### config.mk
export PLATFORM = asap7
export DESIGN_NAME = tnew_scoreboard_flat
export DESIGN_NICKNAME = d
export VERILOG_FILES = /design/src/rtl/tnew_scoreboard_if.sv /design/src/rtl/tnew_scoreboard.sv /design/src/flat_wrapper.sv
export SDC_FILE = /design/constraint.sdc
export NUM_CORES = 1
export LEC_CHECK = 0
export BUFFER_PORTS_ARGS = -buffer_cell BUFx4_ASAP7_75t_R
export CORE_MARGIN = 1
export CORE_UTILIZATION = 50
export CORNER = TC
export DETAILED_ROUTE_END_ITERATION = 10
export PLACE_DENSITY_LB_ADDON = 0.25
export SETUP_SLACK_MARGIN = 5.0
export SYNTH_ARGS = -nofsm -noshare
export SYNTH_HDL_FRONTEND = slang
export SYNTH_SLANG_ARGS = --single-unit
### constraint.sdc
# times in ps, capacitances in fF
create_clock -name clk -period 660 [get_ports clk]
set_clock_uncertainty 10 [all_clocks]
set_input_delay 0 -clock clk [delete_from_list [all_inputs] [get_ports clk]]
set_output_delay 0 -clock clk [all_outputs]
set_load 0.5 [all_outputs]
### src/rtl/tnew_scoreboard_if.sv
// tnew_scoreboard_if: issue-side request and hazard-status bundle for the Tnew/Tuse scoreboard
interface tnew_scoreboard_if #(parameter int NREG = 32, parameter int TNEW_W = 2);
  localparam int RW = $clog2(NREG);
  logic              issue_valid;
  logic [RW-1:0]     issue_rd;
  logic [TNEW_W-1:0] issue_tnew;
  logic              issue_md;
  logic [RW-1:0]     rs;
  logic [RW-1:0]     rt;
  logic [TNEW_W-1:0] tuse_rs;
  logic [TNEW_W-1:0] tuse_rt;
  logic              use_md;
  logic              stall;
  logic              md_busy;
  logic [TNEW_W-1:0] pend_rs;
  logic [TNEW_W-1:0] pend_rt;
  modport master (
    output issue_valid, issue_rd, issue_tnew, issue_md, rs, rt, tuse_rs, tuse_rt, use_md,
    input  stall, md_busy, pend_rs, pend_rt
  );
  modport slave (
    input  issue_valid, issue_rd, issue_tnew, issue_md, rs, rt, tuse_rs, tuse_rt, use_md,
    output stall, md_busy, pend_rs, pend_rt
  );
endinterface

### src/rtl/tnew_scoreboard.sv
// tnew_scoreboard: per-GPR Tnew countdown and mult/div busy tracking with zero-latency issue stall
module tnew_scoreboard #(
  parameter int NREG      = 32,
  parameter int TNEW_W    = 2,
  parameter int MD_CYCLES = 5
) (
  input logic clk,
  input logic reset,
  tnew_scoreboard_if.slave bus
);
  localparam int RW = $clog2(NREG);
  logic [TNEW_W-1:0] cnt [NREG];
  logic [4:0]        md;
  logic              accept;
  assign bus.pend_rs = cnt[bus.rs];
  assign bus.pend_rt = cnt[bus.rt];
  assign bus.md_busy = md != 5'd0;
  // equal Tnew/Tuse is safe: the result reaches the forwarding path just in time
  assign bus.stall = !reset && bus.issue_valid &&
                     (cnt[bus.rs] > bus.tuse_rs || cnt[bus.rt] > bus.tuse_rt ||
                      (bus.md_busy && (bus.use_md || bus.issue_md)));
  assign accept = !reset && bus.issue_valid && !bus.stall;
  // entry 0 is only ever written by reset, so it stays zero
  always_ff @(posedge clk or posedge reset)
    if (reset)
      for (int r = 0; r < NREG; r++) cnt[r] <= '0;
    else
      for (int r = 1; r < NREG; r++)
        cnt[r] <= (accept && bus.issue_rd == RW'(r)) ? bus.issue_tnew :
                  (cnt[r] != '0) ? cnt[r] - TNEW_W'(1) : cnt[r];
  always_ff @(posedge clk or posedge reset)
    if (reset) md <= 5'd0;
    else md <= (accept && bus.issue_md) ? 5'(MD_CYCLES) : (md != 5'd0) ? md - 5'd1 : md;
endmodule

### src/flat_wrapper.sv
// flat-port wrapper written by rule: the top's interface ports become plain ports
module tnew_scoreboard_flat 
#(
  parameter int NREG      = 32,
  parameter int TNEW_W    = 2,
  parameter int MD_CYCLES = 5
)
  (clk, reset, bus_issue_valid, bus_issue_rd, bus_issue_tnew, bus_issue_md, bus_rs, bus_rt, bus_tuse_rs, bus_tuse_rt, bus_use_md, bus_stall, bus_md_busy, bus_pend_rs, bus_pend_rt);
  tnew_scoreboard_if #(.NREG(NREG), .TNEW_W(TNEW_W)) bus_i ();
  input logic clk;
  input logic reset;
  input wire logic [$bits(bus_i.issue_valid)-1:0] bus_issue_valid;
  input wire logic [$bits(bus_i.issue_rd)-1:0] bus_issue_rd;
  input wire logic [$bits(bus_i.issue_tnew)-1:0] bus_issue_tnew;
  input wire logic [$bits(bus_i.issue_md)-1:0] bus_issue_md;
  input wire logic [$bits(bus_i.rs)-1:0] bus_rs;
  input wire logic [$bits(bus_i.rt)-1:0] bus_rt;
  input wire logic [$bits(bus_i.tuse_rs)-1:0] bus_tuse_rs;
  input wire logic [$bits(bus_i.tuse_rt)-1:0] bus_tuse_rt;
  input wire logic [$bits(bus_i.use_md)-1:0] bus_use_md;
  output wire logic [$bits(bus_i.stall)-1:0] bus_stall;
  output wire logic [$bits(bus_i.md_busy)-1:0] bus_md_busy;
  output wire logic [$bits(bus_i.pend_rs)-1:0] bus_pend_rs;
  output wire logic [$bits(bus_i.pend_rt)-1:0] bus_pend_rt;
  assign bus_i.issue_valid = bus_issue_valid;
  assign bus_i.issue_rd = bus_issue_rd;
  assign bus_i.issue_tnew = bus_issue_tnew;
  assign bus_i.issue_md = bus_issue_md;
  assign bus_i.rs = bus_rs;
  assign bus_i.rt = bus_rt;
  assign bus_i.tuse_rs = bus_tuse_rs;
  assign bus_i.tuse_rt = bus_tuse_rt;
  assign bus_i.use_md = bus_use_md;
  assign bus_stall = bus_i.stall;
  assign bus_md_busy = bus_i.md_busy;
  assign bus_pend_rs = bus_i.pend_rs;
  assign bus_pend_rt = bus_i.pend_rt;
  tnew_scoreboard #(.NREG(NREG), .TNEW_W(TNEW_W), .MD_CYCLES(MD_CYCLES)) u_core (.clk(clk), .reset(reset), .bus(bus_i));
endmodule
==> results.py, run 1 <==
metrics = {
    "run_status": {
        "outcome": "completed",
    },
    "setup_path": {
        "crit_chain": "NAND2x1, OA211x2, AOI211x1, AO221x1, OA31x2, INVx2, MAJx2, OR3x1, AND2x2, BUFx4",
        "critPathMaxStageDelay_ps": 80,
        "r2r_start": "u_core.cnt[48]",
        "crit_end": "bus_stall",
        "path_buf_inv": 2,
        "endpoint_kind": "output pin",
        "worst_path_max_delay_cell": "DFFASRHQNx1",
        "path_depth": 10,
        "reg2reg_slack_ps": 193,
        "cp.arrival_ps": 475,
        "cp_top_family": "compound AO/OA/AOI/OAI gates",
        "required_ps": 650,
        "crit-reg2reg-capture": "u_core.md[2]",
        "crit_path_start_kind": "flip-flop",
        "crit_start": "u_core.cnt[49]",
        "reg2regPathDepth": 9,
        "crit_fanout": 39,
        "critPathKind": "flip-flop to output pin",
    },
    "logic_synthesis": {
        "synth_top_cell_area_share_pct": 30.7,
        "synth-compound-area-share_pct": 26.1,
        "synth_seq_area_share_pct": 30.7,
        "avgSynthCellArea_sq_um": 0.127,
        "synth_comb_area_leader": "simple AND/OR/NAND/NOR gates",
        "yosys_warnings": 1,
        "synth_top_area_cell": "DFFASRHQNx1",
        "synth_area_leaders": "DFFASRHQNx1 31%, NAND2x1 6.2%, AND5x1 5.8%",
        "synth_xor_area_share_pct": 0,
        "syn_area_sq_um": 82.8,
        "ys_seq_elements": 67,
        "syn_inst": 654,
        "synth_fa_ha_area_share_pct": 0.634,
        "synth-simple-area-share_pct": 32.7,
        "synth_cell_types": 34,
    },
    "floorplanning": {
        "row_count": 47,
        "initial_utilization_pct": 51.0,
        "dieArea_sq_um": 221,
        "die_y_um": 14.9,
        "core_sq_um": 162,
        "die_w_um": 14.9,
        "ioPinCount": 32,
    },
    "global_route": {
        "first_global_vias": 6009,
        "grt_use_total_pct": 11.2,
        "use_m3_pct": 22.6,
        "grt_pass1_wl_um": 3140,
        "grt_max_degree": 67,
        "gr-max-usage-layer": "M2",
        "use_m4_pct": 2.93,
        "gr-usage-m2_pct": 26.1,
        "grt_overflow_total": 0,
    },
    "route": {
        "routed_wl_um": 2070,
        "drcViolationCount": 0,
        "ant_nets": 0,
        "dr.pass1.iters": 4,
        "vias_per_cell": 8.33,
        "wl_m4_um": 277,
        "wl_m3_um": 1010,
        "vias": 6878,
        "first_iter_violations": 253,
        "m2Wirelength_um": 732,
        "wl_per_cell_um": 2.50,
    },
    "timing": {
        "max_slew_margin_pct": 30.9,
        "maxSlewViolCount": 0,
        "setup-tns-final_ps": 0,
        "final.min_clock_period_ps": 485,
        "tightest_slew_ps": 221,
        "fmax_mhz": 2060,
        "rsz0062_at_grt": "no",
        "timing.final.crit_share_pct": 73.5,
        "hold_violations": 0,
        "setup_viol": 0,
    },
    "pwr": {
        "max-vdd-ir-drop_mv": 1.15,
        "power.density_nw_per_um2": 2950,
        "p_leak_nw": 65.8,
        "total_power_uw": 265,
    },
    "clock_tree": {
        "path_clk_slew_ps": 23,
        "cts_resized": 0,
        "cts_tree": "built",
        "clock_latency_ps": 66,
        "cts_max_level": 3,
        "root_buffer": "BUFx4",
        "clockBufferDepth": 2,
        "clock-sinks": 67,
        "cts-buffers-inserted": 9,
    },
    "placed_design": {
        "port_buffers": 31,
        "dpl.hpwl_um": 1450,
        "gp_congestion": 0.595,
        "dpl_cell_area_sq_um": 86.5,
    },
    "hold_path": {
        "hp-start": "bus_issue_rd[2]",
        "min_path_type": "input pin to flip-flop",
    },
    "final_layout": {
        "drive_gt1_share_pct": 31.6,
        "design_area_sq_um": 89.8,
        "finalNetCount": 753,
        "fin_util_pct": 55.3,
        "nFillCells": 899,
        "synthToLayoutAreaGrowth_pct": 8.45,
        "n_antenna_cell": 0,
    },
    "job": {
        "drv_cap": 0,
    },
}
==> layout make-up <==
cell class	count	area, sq um	share of cell area (%)
inverter	66	2.97	3.31
clock inverter	1	0.0729	0.0812
tap	94	2.74	3.05
multi-input combinational	469	49.3	54.8
timing repair buffer	47	4.34	4.84
clock buffer	15	2.11	2.35
tie	67	2.93	3.26
sequential	67	25.4	28.3
==> cells by family (layout without fill, tap and decap cells) <==
family | after synthesis | in the layout
AO/OA/AOI/OAI | 182 | 182
adder cells (fa/ha/maj) | 4 | 4
buffers and inverters | 117 | 129
flip-flops | 67 | 67
other | 1 | 67
AND/OR/NAND/NOR | 283 | 283
==> cells in the mapped netlist (all sizes together) <==
cell / instances
AO211: 2
NOR2: 42
OR4: 28
MAJ: 4
OA211: 33
OA31: 1
TIEHI: 1
AOI21: 3
OR2: 9
AOI22: 1
OR3: 5
INV: 66
NAND2: 59
AND3: 11
AO21: 76
BUF: 51
OR5: 15
OA221: 7
AND5: 41
AOI221: 5
AND2: 52
AND4: 21
DFFASRHQN: 67
OA21: 17
AO221: 4
OAI21: 23
AOI211: 10
==> metrics by stage <==
stage / setup slack, ps / hold slack, ps / std cells
6_report: 175 / 3.29 / 826
5_1_grt: 161 / 1.98 / 826
4_1_cts: 185 / 0.993 / 826
3_5_place_dp: 180 / 0.419 / 795
3_3_place_gp: 191 / 0.315 / 795
2_1_floorplan: 206 / 15.2 / 720
==> worst min-delay path by stage <==
stage | end | slack (ps) | cells past startpoint
floorplan | u_core.md[0] | 15 | 2
finish | u_core.cnt[18] | 3 | 4
CTS | u_core.cnt[18] | 1 | 4
global placement | u_core.md[0] | 0.3 | 2
global route | u_core.cnt[18] | 2 | 4
detailed placement | u_core.md[0] | 0.4 | 2
==> where the power goes <==
group          switching, mW  internal (mW)  total, mW
Combinational         0.0529         0.0309     0.0839
Clock                 0.0443         0.0615      0.106
Sequential           0.00335         0.0715     0.0749
==> metal layers <==
| metal | share of wire, % | up-vias |
|---|---|---|
| M3 | 49 | 597 |
| M7 | 0 | - |
| M2 | 35 | 3766 |
| M6 | 0 | 0 |
| M5 | 2.2 | 0 |
| M4 | 13 | 42 |
| M1 | - | 2473 |
==> registers in the layout, summed over array words and instances, names as in the netlist <==
name / flops
u_core.md: 5
u_core.cnt: 62
==> worst register-to-register path, delay by kind of cell, from the launching register on <==
family | cells | stage delay (ps)
simple gates | 3 | 112
buf+inv | 1 | 22
flops | 1 | 79
fa+ha+maj | 1 | 101
compound gates | 4 | 130
==> timing repair <==
| item | 4_1_cts | 5_1_grt |
|---|---|---|
| setup buffers | 0 | 0 |
| hold buffers | 15 | 0 |
| hold endpoints to repair | 58 | 0 |
==> cell usage in the layout (no fill, tap or decap), types with 2 or more instances in the layout <==
cell	count
AND5x1	41
AND2x2	52
AOI221x1	5
OR5x1	15
BUFx10	5
AO211x2	2
AOI211x1	10
AOI21x1	3
DFFASRHQNx1	67
AND4x1	21
TIEHIx1	67
INVx2	6
OR4x1	28
OR2x2	9
OAI21x1	23
AND3x1	11
OA211x2	33
NAND2x1	59
AO221x1	3
OR3x1	5
MAJx2	4
AO21x1	40
BUFx4	40
OA221x2	7
NOR2x1	42
INVx1	60
AO21x2	36
OA21x2	17
BUFx2	15
Power figures use the tool's default switching activity.
==> inputs of run 2 (changes only) <==
clock period = 446 ps   (was 660 ps; I/O delays follow)
==> results.py, run 2 (synthesis results as in run 1) <==
metrics = {
    "setup_path": {
        "crit_path_start_kind": "flip-flop",
        "cp.arrival_ps": 470,
        "crit_fanout": 32,
        "endpoint_kind": "flip-flop",
        "critPathKind": "flip-flop to flip-flop",
        "required_ps": 483,
    },
    "floorplanning": {
        "dieArea_sq_um": 221,
        "core_sq_um": 162,
        "initial_utilization_pct": 51.0,
        "die_w_um": 14.9,
        "ioPinCount": 32,
        "die_y_um": 14.9,
        "row_count": 47,
    },
    "route": {
        "vias_per_cell": 8.17,
        "wl_per_cell_um": 2.53,
        "drcViolationCount": 0,
        "ant_nets": 0,
        "vias": 7015,
        "dr.pass1.iters": 4,
        "first_iter_violations": 190,
        "routed_wl_um": 2170,
    },
    "pwr": {
        "p_leak_nw": 72.5,
        "max-vdd-ir-drop_mv": 1.27,
        "power.density_nw_per_um2": 4110,
    },
    "final_layout": {
        "final_cell_mix": "67 x DFFASRHQNx1, 67 x TIEHIx1, 59 x NAND2x1",
        "reg_top3": "u_core.cnt: 62 flops, u_core.md: 5 flops",
        "fin_cells": 859,
        "n_antenna_cell": 0,
        "drive_gt1_share_pct": 34.8,
        "largest_reg_flops": 62,
        "synthToLayoutAreaGrowth_pct": 12.4,
        "top_register": "u_core.cnt",
        "finalNetCount": 786,
    },
    "placed_design": {
        "dpl.hpwl_um": 1550,
        "port_buffers": 31,
        "gp_congestion": 0.592,
        "placed_cells": 801,
    },
    "timing": {
        "setup_viol": 0,
        "hold_violations": 0,
        "maxSlewViolCount": 0,
        "rsz0062_at_grt": "no",
        "tightest_slew_ps": 159,
        "max_slew_margin_pct": 50.2,
        "fmax_mhz": 2310,
        "final.min_clock_period_ps": 433,
        "setup-tns-final_ps": 0,
        "whs_ps": 2.83,
        "timing.final.crit_share_pct": 97.0,
    },
    "clock_tree": {
        "cts_max_level": 3,
        "cts-buffers-inserted": 9,
        "clockBufferDepth": 2,
        "root_buffer": "BUFx4",
        "clock_latency_ps": 64,
        "clock-sinks": 67,
        "path_clk_slew_ps": 23,
        "cts_tree": "built",
    },
    "global_route": {
        "grt_max_degree": 49,
        "grt_overflow_total": 0,
        "first_global_vias": 6031,
        "grt_use_total_pct": 11.6,
        "grt_pass1_wl_um": 3260,
    },
    "job": {
        "drv_cap": 0,
    },
    "hold_path": {
        "min_path_type": "input pin to flip-flop",
    },
    "run_status": {
        "outcome": "completed",
    },
}
[run 2: changes by cell type in the layout (fill, tap and decap cells not counted), sizes merged]
cell,before,now
BUF,62,93
INV,67,68
MAJ,4,5
[run 2: routing by layer]
layer / GRT usage, % / wire length (um) / vias up
M5: 2.77 / 46 / 0
M3: 22.8 / 1060 / 614
M1: - / - / 2541
M2: 27.7 / 761 / 3807
M7: 0 / 0 / -
M6: 0 / 0 / 0
M4: 2.98 / 303 / 53
[run 2: timing repair]
action | CTS | global route
setup buffers | 10 | 19
pin swaps | 1 | 5
resized for setup | 1 | 4
hold buffers | 11 | 0
setup endpoints to repair | 1 | 1
endpoints found under the hold margin | 73 | 0
cloned | 1 | 1
[run 2: final cells by class]
type                       instances  area (sq um)
multi-input combinational        470          49.4
tie                               67          2.93
sequential                        67          25.4
clock buffer                      14          1.75
fill                             889          69.3
inverter                          66          3.00
tap                               94          2.74
timing repair buffer              79          7.68
clock inverter                     2         0.175
[run 2: through the flow]
step / worst slack (ps) / power (mW) / area [sq um] / utilization (%)
floorplan: 63.1 / 0.224 / 85.7 / -
global placement: 49.9 / 0.235 / 87.4 / 53.8
detailed placement: 44.6 / 0.237 / 87.4 / 53.8
CTS: 6.31 / 0.377 / 91.2 / 56.1
global route: 8.52 / 0.395 / 93.1 / 57.3
finish: 13.2 / 0.383 / 93.1 / 57.3
[run 2: worst paths after layout]
| path | from | to | slack, ps | cells past startpoint |
|---|---|---|---|---|
| setup / recovery | u_core.cnt[16] | u_core.cnt[12] | 13 | 11 |
| hold / removal | bus_issue_rd[2] | u_core.cnt[2] | 3 | 4 |
| setup reg to reg | u_core.cnt[16] | u_core.cnt[12] | 13 | 11 |
| hold reg to reg | u_core.md[4] | u_core.md[4] | 60 | 2 |
| max in group asynchronous | reset | u_core.cnt[5] | 363 | 5 |
| min in group asynchronous | reset | u_core.cnt[61] | 5 | 5 |
[run 2: critical path, cell delays in order, from the launching register on]
cell         delay, ps
DFFASRHQNx1         71
BUFx3               28
NAND2x1              9
OA211x2             39
AOI211x1            15
AO221x2             38
BUFx3               21
AO21x1              20
MAJx2               46
BUFx6f              40
AND5x1              47
AO21x2              19
[run 2: where the power goes]
part	total [mW]	internal [mW]	leakage [nW]	switching, mW
sequential	0.111	0.106	9.48	0.00496
combinational	0.133	0.0520	60.6	0.0805
clock	0.139	0.0740	2.44	0.0655
==> inputs of run 3 (changes only) <==
ABC_AREA = 1   (was unset)
==> results.py, run 3 <==
metrics = {
    "floorplanning": {
        "die_w_um": 17.0,
        "dieArea_sq_um": 289,
        "initial_utilization_pct": 50.6,
        "core_sq_um": 222,
        "row_count": 55,
        "die_y_um": 17.0,
        "ioPinCount": 32,
    },
    "route": {
        "routed_wl_um": 2380,
        "wl_m3_um": 1180,
        "dr.pass1.iters": 3,
        "first_iter_violations": 149,
        "vias_per_cell": 7.04,
        "wl_per_cell_um": 2.10,
        "ant_nets": 0,
        "m2Wirelength_um": 972,
        "drcViolationCount": 0,
        "wl_m4_um": 190,
        "vias": 7966,
    },
    "timing": {
        "timing.final.crit_share_pct": 97.1,
        "max_slew_margin_pct": 47.7,
        "setup_viol": 0,
        "rsz0062_at_grt": "no",
        "final.min_clock_period_ps": 433,
        "setup-tns-final_ps": 0,
        "hold_violations": 0,
        "setup_slack_ps": 12.7,
        "tightest_slew_ps": 167,
        "maxSlewViolCount": 0,
        "fmax_mhz": 2310,
    },
    "logic_synthesis": {
        "synthArstFlopShare_pct": 100,
        "synth_top_area_cell": "DFFASRHQNx1",
        "synth_area_leaders": "DFFASRHQNx1 23%, AOI21x1 15%, OAI21x1 14%",
        "yosys_most_used_dff": "DFFASRHQNx1",
        "yosys-top-cells-count": "149 x AOI21x1, 134 x OAI21x1, 118 x INVx1",
        "syn_area_sq_um": 112,
        "synth_cell_types": 31,
        "ys_seq_elements": 67,
        "avgSynthCellArea_sq_um": 0.124,
        "synth_seq_area_share_pct": 22.6,
        "syn_inst": 907,
        "yosysMostFrequentCell": "AOI21x1",
        "synth_top_cell_area_share_pct": 22.6,
        "yosys_warnings": 1,
    },
    "final_layout": {
        "reg_top3": "u_core.cnt: 62 flops, u_core.md: 5 flops",
        "finalNetCount": 1042,
        "multi_input_area_sq_um": 73.0,
        "largest_reg_flops": 62,
        "layout_commonest_cell": "AOI21x1",
        "synthToLayoutAreaGrowth_pct": 8.61,
        "drive_gt1_share_pct": 17.9,
        "seq_area_sq_um": 25.4,
        "final_cell_mix": "149 x AOI21x1, 134 x OAI21x1, 117 x INVx1",
        "n_antenna_cell": 0,
        "top_register": "u_core.cnt",
        "nFillCells": 1224,
    },
    "pwr": {
        "total_power_mw": 1.16,
        "p_seq_share_pct": 28.9,
        "power.density_nw_per_um2": 9460,
        "p_leak_nw": 85.3,
        "p_switching_uw": 532,
        "clkPwrFrac_pct": 12.4,
        "combPwrFrac_pct": 58.7,
        "max-vdd-ir-drop_mv": 3.15,
        "swShare_pct": 46.0,
        "internal_power_uw": 624,
    },
    "setup_path": {
        "crit_fanout": 57,
        "critPathMaxStageDelay_ps": 88,
        "crit_path_start_kind": "flip-flop",
        "cp.arrival_ps": 469,
        "crit_chain": "NAND2x1, NAND2x1, INVx1, OAI21x1, AOI21x1, OAI21x1, AOI21x1, NAND2x1, NAND2x2, NOR3x2, BUFx24, AO21x1, NAND2x1",
        "crit_top_cell": "NAND2x1",
        "worst_path_max_delay_cell": "DFFASRHQNx1",
        "cp_top_family": "simple AND/OR/NAND/NOR gates",
        "path_buf_inv": 2,
        "endpoint_kind": "flip-flop",
        "critPathKind": "flip-flop to flip-flop",
        "required_ps": 482,
    },
    "clock_tree": {
        "cts_max_level": 3,
        "cts_tree": "built",
        "clock-sinks": 67,
        "cts-buffers-inserted": 9,
        "root_buffer": "BUFx4",
        "clockBufferDepth": 2,
        "clock_latency_ps": 65,
        "path_clk_slew_ps": 25,
        "cts_resized": 0,
    },
    "placed_design": {
        "port_buffers": 31,
        "pre_cts_slack_ps": 25.0,
        "gp_congestion": 0.586,
        "dpl.hpwl_um": 1790,
    },
    "global_route": {
        "grt_max_degree": 58,
        "grt_overflow_total": 0,
        "first_global_vias": 6931,
        "grt_use_total_pct": 10.3,
        "grt_pass1_wl_um": 3730,
    },
    "hold_path": {
        "min_path_type": "input pin to asynchronous set/reset pin",
    },
    "run_status": {
        "outcome": "completed",
    },
    "job": {
        "drv_cap": 0,
    },
}
-- run 3: final timing paths --
path	start	to	slack, ps	cells after the start
max in group asynchronous	reset	u_core.cnt[35]	295	6
setup reg to reg	u_core.cnt[4]	u_core.cnt[37]	13	13
hold / removal	reset	u_core.cnt[51]	0.03	5
setup / recovery	u_core.cnt[4]	u_core.cnt[37]	13	13
hold reg to reg	u_core.md[4]	u_core.md[4]	49	1
min in group clk	bus_issue_rd[4]	u_core.cnt[20]	3	4
-- run 3: final cells by class --
| class | count | area share [%] |
|---|---|---|
| clock inverters | 2 | 0.143 |
| clock buffers | 14 | 1.43 |
| tie cells | 67 | 2.40 |
| multi-input cells | 649 | 59.7 |
| well taps | 110 | 2.63 |
| flip-flops and latches | 67 | 20.8 |
| inverters | 127 | 4.70 |
| repair buffers | 95 | 8.17 |
-- run 3: cell families after synthesis --
kind of cell | count (synthesis) | synth area share (%)
xor gates and xnor gates | 24 | 3.42
and+or+nand+nor | 319 | 30.2
DFF | 67 | 22.6
other | 1 | 0.0389
AOI/OAI and AO/OA | 306 | 31.3
buffers and inverters | 190 | 12.5
-- run 3: worst register-to-register path, stage by stage (launching register included) --
cell and delay [ps]:
DFFASRHQNx1 88, NAND2x1 29, NAND2x1 19, INVx1 15
OAI21x1 11, AOI21x1 17, OAI21x1 17, AOI21x1 17
NAND2x1 15, NAND2x2 19, NOR3x2 21, BUFx24 38
AO21x1 89, NAND2x1 12
-- run 3: stage by stage --
step	cell area, sq um	utilization (%)	cells	hold WS (ps)
after CTS	120	54.0	1106	0.627
after global routing	122	55.0	1131	2.44
after floorplan	115	-	973	2.23
after global placement	118	53.0	1085	32.5
final	122	55.0	1131	0.0326
after detailed placement	118	53.0	1085	31.8
-- run 3: power groups by stage --
stage | registers (mW) | logic (mW) | clock network, mW
5_1_grt | 0.340 | 0.715 | 0.150
4_1_cts | 0.340 | 0.642 | 0.144
3_5_place_dp | 0.345 | 0.640 | 0
3_3_place_gp | 0.344 | 0.636 | 0
6_report | 0.334 | 0.679 | 0.143
2_1_floorplan | 0.331 | 0.580 | 0
-- run 3: layer usage --
| metal | part of all wire [%] | up-vias | track usage, % |
|---|---|---|---|
| M1 | - | 3095 | - |
| M3 | 50 | 367 | 20.4 |
| M5 | 1.2 | 0 | 1.60 |
| M4 | 8.0 | 28 | 2.01 |
| M6 | 0 | 0 | 0 |
| M2 | 41 | 4476 | 26.3 |
| M7 | 0 | - | 0 |
-- run 3: timing repair --
| item | CTS | global route |
|---|---|---|
| hold endpoints to repair | 27 | 0 |
| hold buffers | 5 | 0 |
| setup buffers | 0 | 25 |
| setup endpoints to repair | 0 | 10 |
